**src/rtl/uarch.sv**
```systemverilog
// Shared micro-architecture types for the core.
// word is the native operand width; dword holds double-width multiply results.
package uarch;

    typedef logic [31:0] word;
    typedef logic [63:0] dword;

    // Magnitude of a two's-complement word; 0x80000000 maps to 2^31 unsigned.
    function automatic word to_magnitude(input word value, input logic is_signed);
        return (is_signed && value[31]) ? (~value + 32'd1) : value;
    endfunction

endpackage

```
**src/rtl/core_mul.sv**
```systemverilog
// Iterative shift-and-add multiplier / multiply-accumulate unit.
// Handles MUL, MLA, UMULL, SMULL, UMLAL and SMLAL, one multiplier bit per cycle.
module core_mul
    import uarch::*;
(
    input  logic        clk,
    input  logic        rst,
    input  logic [31:0] mul_a,
    input  logic [31:0] mul_b,
    input  logic [31:0] mul_c_hi,
    input  logic [31:0] mul_c_lo,
    input  logic        mul_add,
    input  logic        mul_long,
    input  logic        mul_signed,
    input  logic        mul_start,
    output logic        mul_ready,
    output logic [31:0] mul_q_hi,
    output logic [31:0] mul_q_lo
);

    typedef enum logic [1:0] {
        IDLE,
        MUL,
        FIX,
        DONE
    } state_t;

    state_t     state_q, state_d;
    logic [4:0] cnt_q, cnt_d;
    dword       mcand_q, mcand_d;
    word        mplier_q, mplier_d;
    dword       prod_q, prod_d;
    dword       acc_q, acc_d;
    logic       neg_q, neg_d;
    logic       long_q, long_d;
    word        q_hi_q, q_hi_d;
    word        q_lo_q, q_lo_d;

    logic       load;
    logic       sign_ops;
    dword       signed_prod;
    dword       fix_sum;

    // Signed long ops run on magnitudes; the sign is restored in FIX.
    assign sign_ops    = mul_long && mul_signed;
    assign load        = mul_start && ((state_q == IDLE) || (state_q == DONE));
    assign signed_prod = neg_q ? (~prod_q + 64'd1) : prod_q;
    assign fix_sum     = signed_prod + acc_q;

    always_comb begin
        state_d  = state_q;
        cnt_d    = cnt_q;
        mcand_d  = mcand_q;
        mplier_d = mplier_q;
        prod_d   = prod_q;
        acc_d    = acc_q;
        neg_d    = neg_q;
        long_d   = long_q;
        q_hi_d   = q_hi_q;
        q_lo_d   = q_lo_q;

        case (state_q)
            IDLE: begin
                if (load) begin
                    state_d = MUL;
                end
            end
            MUL: begin
                if (mplier_q[0]) begin
                    prod_d = prod_q + mcand_q;
                end
                mcand_d  = {mcand_q[62:0], 1'b0};
                mplier_d = {1'b0, mplier_q[31:1]};
                cnt_d    = cnt_q + 5'd1;
                if (cnt_q == 5'd31) begin
                    state_d = FIX;
                end
            end
            FIX: begin
                q_hi_d  = long_q ? fix_sum[63:32] : 32'd0;
                q_lo_d  = fix_sum[31:0];
                state_d = DONE;
            end
            DONE: begin
                state_d = load ? MUL : IDLE;
            end
            default: begin
                state_d = IDLE;
            end
        endcase

        if (load) begin
            mcand_d  = {32'd0, to_magnitude(mul_a, sign_ops)};
            mplier_d = to_magnitude(mul_b, sign_ops);
            prod_d   = 64'd0;
            cnt_d    = 5'd0;
            neg_d    = sign_ops && (mul_a[31] ^ mul_b[31]);
            long_d   = mul_long;
            if (!mul_add) begin
                acc_d = 64'd0;
            end else if (mul_long) begin
                acc_d = {mul_c_hi, mul_c_lo};
            end else begin
                acc_d = {32'd0, mul_c_lo};
            end
        end
    end

    always_ff @(posedge clk or posedge rst) begin
        if (rst) begin
            state_q  <= IDLE;
            cnt_q    <= 5'd0;
            mcand_q  <= 64'd0;
            mplier_q <= 32'd0;
            prod_q   <= 64'd0;
            acc_q    <= 64'd0;
            neg_q    <= 1'b0;
            long_q   <= 1'b0;
            q_hi_q   <= 32'd0;
            q_lo_q   <= 32'd0;
        end else begin
            state_q  <= state_d;
            cnt_q    <= cnt_d;
            mcand_q  <= mcand_d;
            mplier_q <= mplier_d;
            prod_q   <= prod_d;
            acc_q    <= acc_d;
            neg_q    <= neg_d;
            long_q   <= long_d;
            q_hi_q   <= q_hi_d;
            q_lo_q   <= q_lo_d;
        end
    end

    assign mul_ready = (state_q == DONE);
    assign mul_q_hi  = q_hi_q;
    assign mul_q_lo  = q_lo_q;

endmodule

```
**config.mk**
```make
export PLATFORM = ihp-sg13g2
export DESIGN_NAME = core_mul
export DESIGN_NICKNAME = d
export VERILOG_FILES = /design/src/rtl/uarch.sv /design/src/rtl/core_mul.sv
export SDC_FILE = /design/constraint.sdc
export NUM_CORES = 1
export LEC_CHECK = 0
export BUFFER_PORTS_ARGS = -buffer_cell sg13g2_buf_4
export CORE_MARGIN = 20
export CORE_UTILIZATION = 35
export DETAILED_ROUTE_END_ITERATION = 16
export PLACE_DENSITY = 0.54
export SLEW_MARGIN = 20
export SYNTH_ARGS = -nofsm -noshare
export SYNTH_HDL_FRONTEND = slang
export SYNTH_SLANG_ARGS = --single-unit
export TNS_END_PERCENT = 10
```
**constraint.sdc**
```tcl
create_clock -name clk -period 8.7 [get_ports clk]
set_clock_uncertainty 0.1 [all_clocks]
set_input_delay 1.74 -clock clk [delete_from_list [all_inputs] [get_ports clk]]
set_output_delay 1.74 -clock clk [all_outputs]
set_load 0.01 [all_outputs]
```
* After elaboration in Yosys (flattened, before gate mapping)
Index checks and enable logic that the tools add are counted.
Cells by class: bitwise logic cells 4, muxes and demuxes 19, add/sub/neg operators 6, reduce and logical (&&, ||, !) cells 11, equality and inequality tests 6
Operator list (number):
- $mux 64 | 8
- $mux 32 | 5
- $add 64x64->64 | 2
- $add 32x1->32 const B | 2
- $add 64x1->64 const B | 1
- $not 32->32 | 2
- $not 64->64 | 1
- $mux 5 | 2
- $pmux 2 s4 | 1
- $add 5x1->5 const B | 1
- $eq 5x5->1 const B | 1
- $logic_and 1x1->1 | 5
- $eq 2x2->1 const B | 2
- $mux 2 | 2
- $ne 2x2->1 const B | 2
- $reduce_and 2->1 | 2
- $reduce_bool 2->1 | 2
- $eq 2x1->1 const B | 1
- $logic_not 2->1 | 1
- $logic_or 1x1->1 | 1
- $mux 1 | 1
- $xor 1x1->1 | 1
Storage, ports and cells: input port bits 134, logic and storage cells 56, output and inout bits 65, register bits after elaboration 297

* Depth between registers and ports, before layout
Gate-level depths: netlist (run 1).
depth in word-level cells 5, mapped depth 28, depth with buffers taken out 19

* Worst setup path after synthesis (run 1)
OpenSTA, ideal clock, no wires.
path type input port to flip-flop, from input mul_a[0], to register mcand_q[31], setup slack 4.150 ns, path buffers 3, data required time 8.462 ns, library setup time 0.138 ns, stages on the path 22, arrival 4.312 ns, cells stage by stage buf_4 > nor4_1 > nand3_1 > buf_4 > or4_2 > nor2_1 > nand2b_2 > or4_2 > buf_4 > nor4_1 > nor2b_1 > nor2b_2 > nand2b_1 > nor3_1 > nand2b_1 > nor3_1 > nand2b_1 > nor3_1 > nand2b_1 > nor3_1 > o21ai_1 > a221oi_1
On the way: cells in the longest elaborated chain, start to end 4
Ends and longest elaborated chain:
- start, declared | line core_mul.sv:8 | input logic [31:0] mul_a,
- $not 32->32 | line uarch.sv:10 | return (is_signed && value[31]) ? (~value + 32'd1) : value;
- $add 32x1->32 | line uarch.sv:10
- $mux 32 | line uarch.sv:10
- $mux 64 | line core_mul.sv:92 | if (load) begin
- end signal, assigned | line core_mul.sv:124 | mcand_q <= mcand_d;
- end, declared | line core_mul.sv:30 | dword mcand_q, mcand_d;
No other way between the ends. A chain may end at the register's enable or synchronous reset.

* Final worst setup path (run 1)
from register prod_q[5], to register q_hi_q[29] (netlist: mul_q_hi[29])
On the way: cells in the longest elaborated chain, start to end 5
Ends and longest elaborated chain:
- start, declared | line core_mul.sv:32 | dword prod_q, prod_d;
- start signal, assigned | line core_mul.sv:126 | prod_q <= prod_d;
- $not 64->64 | line core_mul.sv:47 | assign signed_prod = neg_q ? (~prod_q + 64'd1) : prod_q;
- $add 64x1->64 | line core_mul.sv:47
- $mux 64 * | line core_mul.sv:47
- $add 64x64->64 * | line core_mul.sv:48 | assign fix_sum = signed_prod + acc_q;
- $mux 32 * | line core_mul.sv:80 | q_hi_d = long_q ? fix_sum[63:32] : 32'd0;
- end signal, assigned | line core_mul.sv:130 | q_hi_q <= q_hi_d;
- end, declared | line core_mul.sv:36 | word q_hi_q, q_hi_d;
Every way passes the cells marked *; elsewhere a longest branch is shown, timed or not.

==> results.txt, run 1 <==
----------------------------------------------------
[Run status]
  Outcome ... complete, no violations

[Detailed routing]
  Iter 0 DRT Violations ... 1002
  Vias after detailed routing ... 23600
  Antenna violation net count after detailed routing ... 0
  DR pass1 iterations ... 5
  Average via count per standard cell ... 6.35
  Final Routed Wirelength ... 100000 um
  DRC viols ... 0
  Average routed wire per standard cell ... between 20 and 30 um

[Floorplanning]
  Vert. Die Dim ... 402 um
  Number of rows created at floorplan ... 95
  Tapcells inserted ... 0
  Initial core utilization ... 35.3%
  Placeable Area ... 130000 sq um
  Horizontal extent of the die ... slightly above 400 um
  # IOs ... 199
  Area enclosed by the die boundary ... 162000 sq um

[Timing]
  Slew at the pin closest to its max-slew limit ... between 1 and 1.5 ns
  Max Freq ... 199 MHz
  Setup TNS ... 0 ns
  Share of the cycle needed by the critical path after routing ... 57.7%
  Setup violation total in the final timing report ... 0
  RSZ-0062 raised after global routing ... false
  Number of max-fanout violations in the final report ... 0
  Tightest slew margin relative to the limit ... 60.1%
  Clock period minus final worst setup slack ... 5.02 ns
  Final Worst Setup Slack ... 3.68 ns
  Max-slew violation total from the final report ... 0
  Hold violation total from the final report ... 0

[Critical path]
  Buf/Inv on CP ... 0
  Data required time at the worst endpoint ... between 8 and 9 ns
  Kind of capture point of the worst setup path ... register
  Crit path max-delay cell type ... sg13g2_nor4_1
  Cell with the most instances on the worst path ... sg13g2_nand4_1
  Worst stage delay on the critical path ... 0.58 ns
  Crit path arrival time ... 5.07 ns
  CP Class ... reg -> reg
  Worst Reg2Reg Path Length in Cells ... 18
  Sort of element at the start of the critical path ... register
  Critical Path Stages ... 18
  Top cell family by delay on the critical path ... simple AND/OR/NAND/NOR gates
  Critical-path cell list ... nor4_1, and3_1, nand4_1, nor4_2, nand4_1, nor3_1, nor2_1, a21o_1, a221oi_1, nand3b_1, o21ai_1, a21oi_2, nand4_1, nand4_1, o21ai_1, nand2_1, xnor2_1, o21ai_1
  Largest fanout on the critical path ... 8

[Power]
  Internal power consumption ... 4690 uW
  Clk pwr share ... 17.0%
  Static Leak ... 5.22 uW
  Pwr/cell area ... approximately 150 nW/um^2
  Net switching power ... about 2800 uW
  Portion of total power attributed to sequential cells ... 38.4%
  Worst supply voltage drop on vdd ... between 0.006 and 0.007 V
  Combinational cell fraction of total power ... 44.6%
  Switching fraction of total power ... around 38%

[Synthesis]
  Proportion of netlist area held by the largest area contributor ... 31.7%
  Sequential cell area fraction in the yosys report ... 31.7%
  Number of synthesis warnings ... 1
  Average size of a mapped cell ... 12.8 sq um
  Post-synth design cell area ... between 40000 and 50000 sq um
  Synthesized instance count ... ~3600
  Number of nets in the synthesized netlist ... 3722
  Top post-synthesis cells by area ... sg13g2_dfrbpq_1 (32%), sg13g2_o21ai_1 (11%), sg13g2_xnor2_1 (7.1%), sg13g2_buf_1 (5.4%), sg13g2_nand2_1 (5.4%)
  Number of library cell types mapped by synthesis ... 40
  Post-synth top area cell ... sg13g2_dfrbpq_1
  Synthesized flop and latch total ... a little under 300

[Finish]
  Leading cell type in the layout, fill and taps excluded ... sg13g2_o21ai_1
  Layout Cell Area excl Fill ... about 50000 sq um
  Layout overhead on the synthesized area ... 8.03%
  Count of antenna diodes in the layout ... 0
  Layout cell share with drive strength beyond 1 ... 7.38%
  Nets@finish ... 3847
  Commonest cells after routing, fill and taps aside ... sg13g2_o21ai_1 (557), sg13g2_nand2_1 (341), sg13g2_buf_1 (313)
  Utilization of the core after routing ... a little under two fifths

[Clocking]
  Post-CTS Repair Setup Buffers ... 0
  Resized cells post-CTS ... 0
  Clock tree from TritonCTS ... done
  Clock tree root buffer cell ... sg13g2_buf_16
  Clock transition at the register clock pins on the worst setup and hold paths after CTS ... around 0.030 ns
  Clock buffers created by TritonCTS ... 47
  Count of clock tree sinks ... 297
  Clock Latency Late Sink ... ~0.28 ns
  Maximum root-to-sink buffer count ... 3
  CTS HTree Levels ... 3
  Hold bufs inserted after CTS ... 0

[Worst hold path]
  Class of the tightest hold or removal check ... reg -> reg
  Worst Hold Path Cells ... 2

[GRT]
  Via count of the first global-routing pass ... 24300
  Global-route wire length before repair ... 157000 um
  GRT Overall Usage ... roughly 8.0%
  Pin count of the biggest net entering global routing ... 9
  Total overflow reported by the global router ... 0
  Number of antenna violations at the first check in global routing ... 0

[Placement]
  Number of input and output port buffers inserted ... 198
  Cell area after placement ... around 47000 sq um
  Detailed-placement wirelength estimate ... 81600 um
  Place WS ... approximately 3.7 ns
  Placer's final routability congestion estimate ... 0.530

[Run]
  Max_cap viols ... 0

----------------------------------------------------
-- worst register-to-register path, stage delays in order (launching register included) --
cell and delay [ns]:
sg13g2_dfrbpq_1 0.22, sg13g2_nor4_1 0.58, sg13g2_and3_1 0.38, sg13g2_nand4_1 0.27
sg13g2_nor4_2 0.52, sg13g2_nand4_1 0.35, sg13g2_nor3_1 0.42, sg13g2_nor2_1 0.22
sg13g2_a21o_1 0.16, sg13g2_a221oi_1 0.33, sg13g2_nand3b_1 0.15, sg13g2_o21ai_1 0.13
sg13g2_a21oi_2 0.07, sg13g2_nand4_1 0.07, sg13g2_nand4_1 0.38, sg13g2_o21ai_1 0.23
sg13g2_nand2_1 0.11, sg13g2_xnor2_1 0.12, sg13g2_o21ai_1 0.09
-- stage by stage --
stage | power [uW] | hold slack [ns] | std cells
after floorplan | 5480 | 0.162 | 3588
after global placement | 6250 | 0.174 | 3664
after detailed placement | 6260 | 0.177 | 3664
after CTS | 7560 | 0.184 | 3715
after global routing | 8090 | 0.194 | 3715
final | 7540 | 0.180 | 3715
-- power by group through the flow --
stage,Sequential [uW],Combinational (uW),Clock [uW]
after floorplan,2590,2890,0
after global placement,2910,3340,0
after detailed placement,2910,3350,0
after CTS,2900,3370,1300
after global routing,2950,3780,1350
final,2890,3360,1280
-- final timing paths --
kind | endpoint | start | slack [ns]
worst min register to register | mul_q_lo[24]$_DFFE_PP0P_ | mul_q_lo[24]$_DFFE_PP0P_ | 0.18
min in group asynchronous | acc_q[58]$_DFFE_PP0P_ | rst | 1.73
worst max register to register | mul_q_hi[29]$_DFFE_PP0P_ | prod_q[5]$_DFFE_PP0P_ | 3.68
worst max-delay path | mul_q_hi[29]$_DFFE_PP0P_ | prod_q[5]$_DFFE_PP0P_ | 3.68
worst min-delay path | mul_q_lo[24]$_DFFE_PP0P_ | mul_q_lo[24]$_DFFE_PP0P_ | 0.18
max in group asynchronous | mul_q_lo[14]$_DFFE_PP0P_ | rst | 5.07
-- final cells by class --
class,count,area [sq um]
fill,8482,80200
multi-input combinational,2657,26500
sequential,297,14500
timing repair buffer,511,5150
clock buffer,50,2270
inverter,199,1080
clock inverter,1,5.44
-- routing by layer --
layer / GRT usage [%] / wire length (um) / vias to the layer above
Metal1: - / - / 12600
Metal2: 17.2 / 47700 / 10700
Metal3: 14.9 / 51100 / 280
Metal4: 0 / 1590 / 8
Metal5: 0 / 71 / -
-- cell usage after synthesis, drive strengths merged --
cell type	number
nand4	42
nand3	194
or3	29
nor3	93
and3	19
a21o	51
and2	61
buf	435
a22oi	97
nor2b	53
nor2	312
mux2	44
nand3b	22
nor4	43
or4	14
a221oi	57
nand2	343
xor2	104
or2	43
nand2b	48
dfrbpq	297
o21ai	557
inv	199
xnor2	224
and4	17
a21oi	190
-- registers in the layout, summed over array words and instances (netlist names) --
signal and count:
acc_q 64, cnt_q 5, long_q 1, mcand_q 64
mplier_q 32, mul_q_hi 32, mul_q_lo 32, neg_q 1
prod_q 64, state_q 2
-- logic make-up (layout without fill, tap and decap cells) --
family / after synthesis / count (layout) / synth area share, %
buffers and inverters: 634 / 761 / 10.5
DFF: 297 / 297 / 31.7
muxes: 44 / 44 / 1.74
AOI/OAI and AO/OA: 952 / 952 / 20.3
and+or+nand+nor: 1333 / 1333 / 25.3
xor gates and xnor gates: 328 / 328 / 10.4
No activity file was read; power rests on OpenSTA's default activity.
==> run 2: changes to the inputs <==
==> constraint.sdc (replaced) <==
create_clock -name clk -period 4.9 [get_ports clk]
set_clock_uncertainty 0.1 [all_clocks]
set_input_delay 0.98 -clock clk [delete_from_list [all_inputs] [get_ports clk]]
set_output_delay 0.98 -clock clk [all_outputs]
set_load 0.01 [all_outputs]
==> results.txt, run 2 (synthesized netlist as in run 1, its figures left out) <==
----------------------------------------------------
[GRT]
  Via count of the first global-routing pass ... between 20000 and 25000
  Total overflow reported by the global router ... 0
  Global-route wire length before repair ... ~160000 um
  Pin count of the biggest net entering global routing ... 9
  Number of antenna violations at the first check in global routing ... 0
  GRT Overall Usage ... 8.06%

[Timing]
  Clock period minus final worst setup slack ... between 4 and 5 ns
  Max-slew violation total from the final report ... 0
  Hold violation total from the final report ... 0
  Setup TNS ... 0 ns
  Number of max-fanout violations in the final report ... 0
  Share of the cycle needed by the critical path after routing ... 89.7%
  Slew at the pin closest to its max-slew limit ... 0.559 ns
  Setup violation total in the final timing report ... 0
  RSZ-0062 raised after global routing ... false
  Tightest slew margin relative to the limit ... roughly 78%
  Max Freq ... 227 MHz
  Final Worst Setup Slack ... about 0.5 ns

[Detailed routing]
  Vias after detailed routing ... 23600
  Average routed wire per standard cell ... approximately 27 um
  Metal3 Wirelength ... 51200 um
  Iter 0 DRT Violations ... 971
  DRC viols ... 0
  DR pass1 iterations ... 4
  Final Routed Wirelength ... between 100000 and 150000 um
  Max layer used ... Metal4
  Metal2 layer wirelength in the final routing ... about 48000 um
  Metal4 WL ... between 1500 and 2000 um
  Average via count per standard cell ... 6.35
  Antenna violation net count after detailed routing ... 0

[Critical path]
  Data required time at the worst endpoint ... 4.96 ns
  Sort of element at the start of the critical path ... register
  CP Class ... reg -> reg
  Largest fanout on the critical path ... 8
  Kind of capture point of the worst setup path ... register
  Worst Reg2Reg Path Length in Cells ... 19
  Crit path arrival time ... 4.46 ns

[Clocking]
  Clock transition at the register clock pins on the worst setup and hold paths after CTS ... 0.03 ns
  Hold bufs inserted after CTS ... 0
  Count of clock tree sinks ... a little under 300
  CTS HTree Levels ... 3
  Clock tree root buffer cell ... sg13g2_buf_16
  Clock tree from TritonCTS ... done
  Maximum root-to-sink buffer count ... 3
  Clock buffers created by TritonCTS ... 47
  Post-CTS Repair Setup Buffers ... 0
  Resized cells post-CTS ... 0
  Clock Latency Late Sink ... 0.28 ns

[Floorplanning]
  Placeable Area ... 130000 sq um
  Area enclosed by the die boundary ... 162000 sq um
  Number of rows created at floorplan ... 95
  # IOs ... 199
  Initial core utilization ... a little over a third
  Tapcells inserted ... 0
  Vert. Die Dim ... 402 um
  Horizontal extent of the die ... 402 um

[Finish]
  Count of antenna diodes in the layout ... 0
  Registers with the highest flip-flop counts ... acc_q: 64 flops, mcand_q: 64 flops, prod_q: 64 flops
  Layout cell share with drive strength beyond 1 ... 7.60%
  Leading cell type in the layout, fill and taps excluded ... sg13g2_o21ai_1
  Layout overhead on the synthesized area ... 8.20%
  Commonest cells after routing, fill and taps aside ... sg13g2_o21ai_1 (557), sg13g2_nand2_1 (341), sg13g2_buf_1 (313)
  Nets@finish ... 3855

[Power]
  Portion of total power attributed to sequential cells ... 38.2%
  Worst supply voltage drop on vdd ... 0.00550 V
  Clk pwr share ... 16.9%
  Pwr/cell area ... 271 nW/um^2
  Static Leak ... 5.23 uW
  Combinational cell fraction of total power ... approximately 45%
  Switching fraction of total power ... between 30 and 40%
  Net switching power ... 5080 uW
  Internal power consumption ... 8350 uW

[Worst hold path]
  Class of the tightest hold or removal check ... reg -> reg
  Worst Hold Path Cells ... 2

[Placement]
  Place WS ... about 0.56 ns
  Placer's final routability congestion estimate ... around 0.53
  Detailed-placement wirelength estimate ... 82600 um
  Number of input and output port buffers inserted ... 198

[Run status]
  Outcome ... complete, no violations

[Run]
  Max_cap viols ... 0

----------------------------------------------------
[run 2: changes by cell type in the layout (fill, tap and decap cells not counted)]
cell / previous run / this run
sg13g2_inv_2: 0 / 1
sg13g2_buf_2: 0 / 7
sg13g2_inv_1: 200 / 199
sg13g2_buf_4: 198 / 199
[run 2: path summary, 6_finish.rpt]
check | start | to | slack, ns
worst max-delay path | prod_q[5]$_DFFE_PP0P_ | mul_q_hi[31]$_DFFE_PP0P_ | 0.50
worst min-delay path | mul_q_lo[30]$_DFFE_PP0P_ | mul_q_lo[30]$_DFFE_PP0P_ | 0.18
worst max register to register | prod_q[5]$_DFFE_PP0P_ | mul_q_hi[31]$_DFFE_PP0P_ | 0.50
worst min register to register | mul_q_lo[30]$_DFFE_PP0P_ | mul_q_lo[30]$_DFFE_PP0P_ | 0.18
max in group asynchronous | rst | prod_q[29]$_DFFE_PP0P_ | 2.66
min in group asynchronous | rst | acc_q[59]$_DFFE_PP0P_ | 0.88
[run 2: layout make-up]
type	count	area (sq um)
inverters	199	1090
clock inverters	1	5.44
multi-input cells	2657	26500
fillers	8459	80200
clock buffers	50	2270
repair buffers	519	5220
flip-flops and latches	297	14500
[run 2: power groups by stage]
| stage | Sequential [uW] | Combinational [uW] | Clock [uW] |
|---|---|---|---|
| after CTS | 5140 | 6040 | 2300 |
| final | 5130 | 6030 | 2270 |
| after global placement | 5160 | 5990 | 0 |
| after floorplan | 4560 | 5130 | 0 |
| after detailed placement | 5160 | 6010 | 0 |
| after global routing | 5240 | 6770 | 2390 |
[run 2: critical path, cell delays in order (launching register included)]
cell and delay (ns):
sg13g2_dfrbpq_1 0.23, sg13g2_nor4_1 0.39, sg13g2_and3_1 0.30, sg13g2_and4_1 0.31
sg13g2_nand4_1 0.29, sg13g2_or4_1 0.33, sg13g2_and3_2 0.14, sg13g2_o21ai_1 0.26
sg13g2_a221oi_1 0.17, sg13g2_o21ai_1 0.22, sg13g2_a21oi_1 0.13, sg13g2_a21o_1 0.14
sg13g2_a21o_2 0.16, sg13g2_a21o_1 0.16, sg13g2_nand4_1 0.05, sg13g2_nand4_1 0.34
sg13g2_o21ai_1 0.22, sg13g2_a22oi_1 0.14, sg13g2_or3_1 0.16, sg13g2_nand3_1 0.04
[run 2: stage by stage]
| stage | util (%) | cells | power (uW) | instance area (sq um) | hold WS [ns] |
|---|---|---|---|---|---|
| 2_1_floorplan | - | 3588 | 9690 | 45900 | 0.162 |
| 3_3_place_gp | 36.5 | 3672 | 11200 | 47400 | 0.175 |
| 3_5_place_dp | 36.5 | 3672 | 11200 | 47400 | 0.179 |
| 4_1_cts | 38.2 | 3723 | 13500 | 49600 | 0.187 |
| 5_1_grt | 38.2 | 3723 | 14400 | 49600 | 0.195 |
| 6_report | 38.2 | 3723 | 13400 | 49600 | 0.182 |
[run 2: per-layer routing]
layer	track usage, %	vias to the layer above
Metal1	-	12600
Metal2	17.6	10700
Metal3	14.8	289
Metal4	0	0
Metal5	0	-
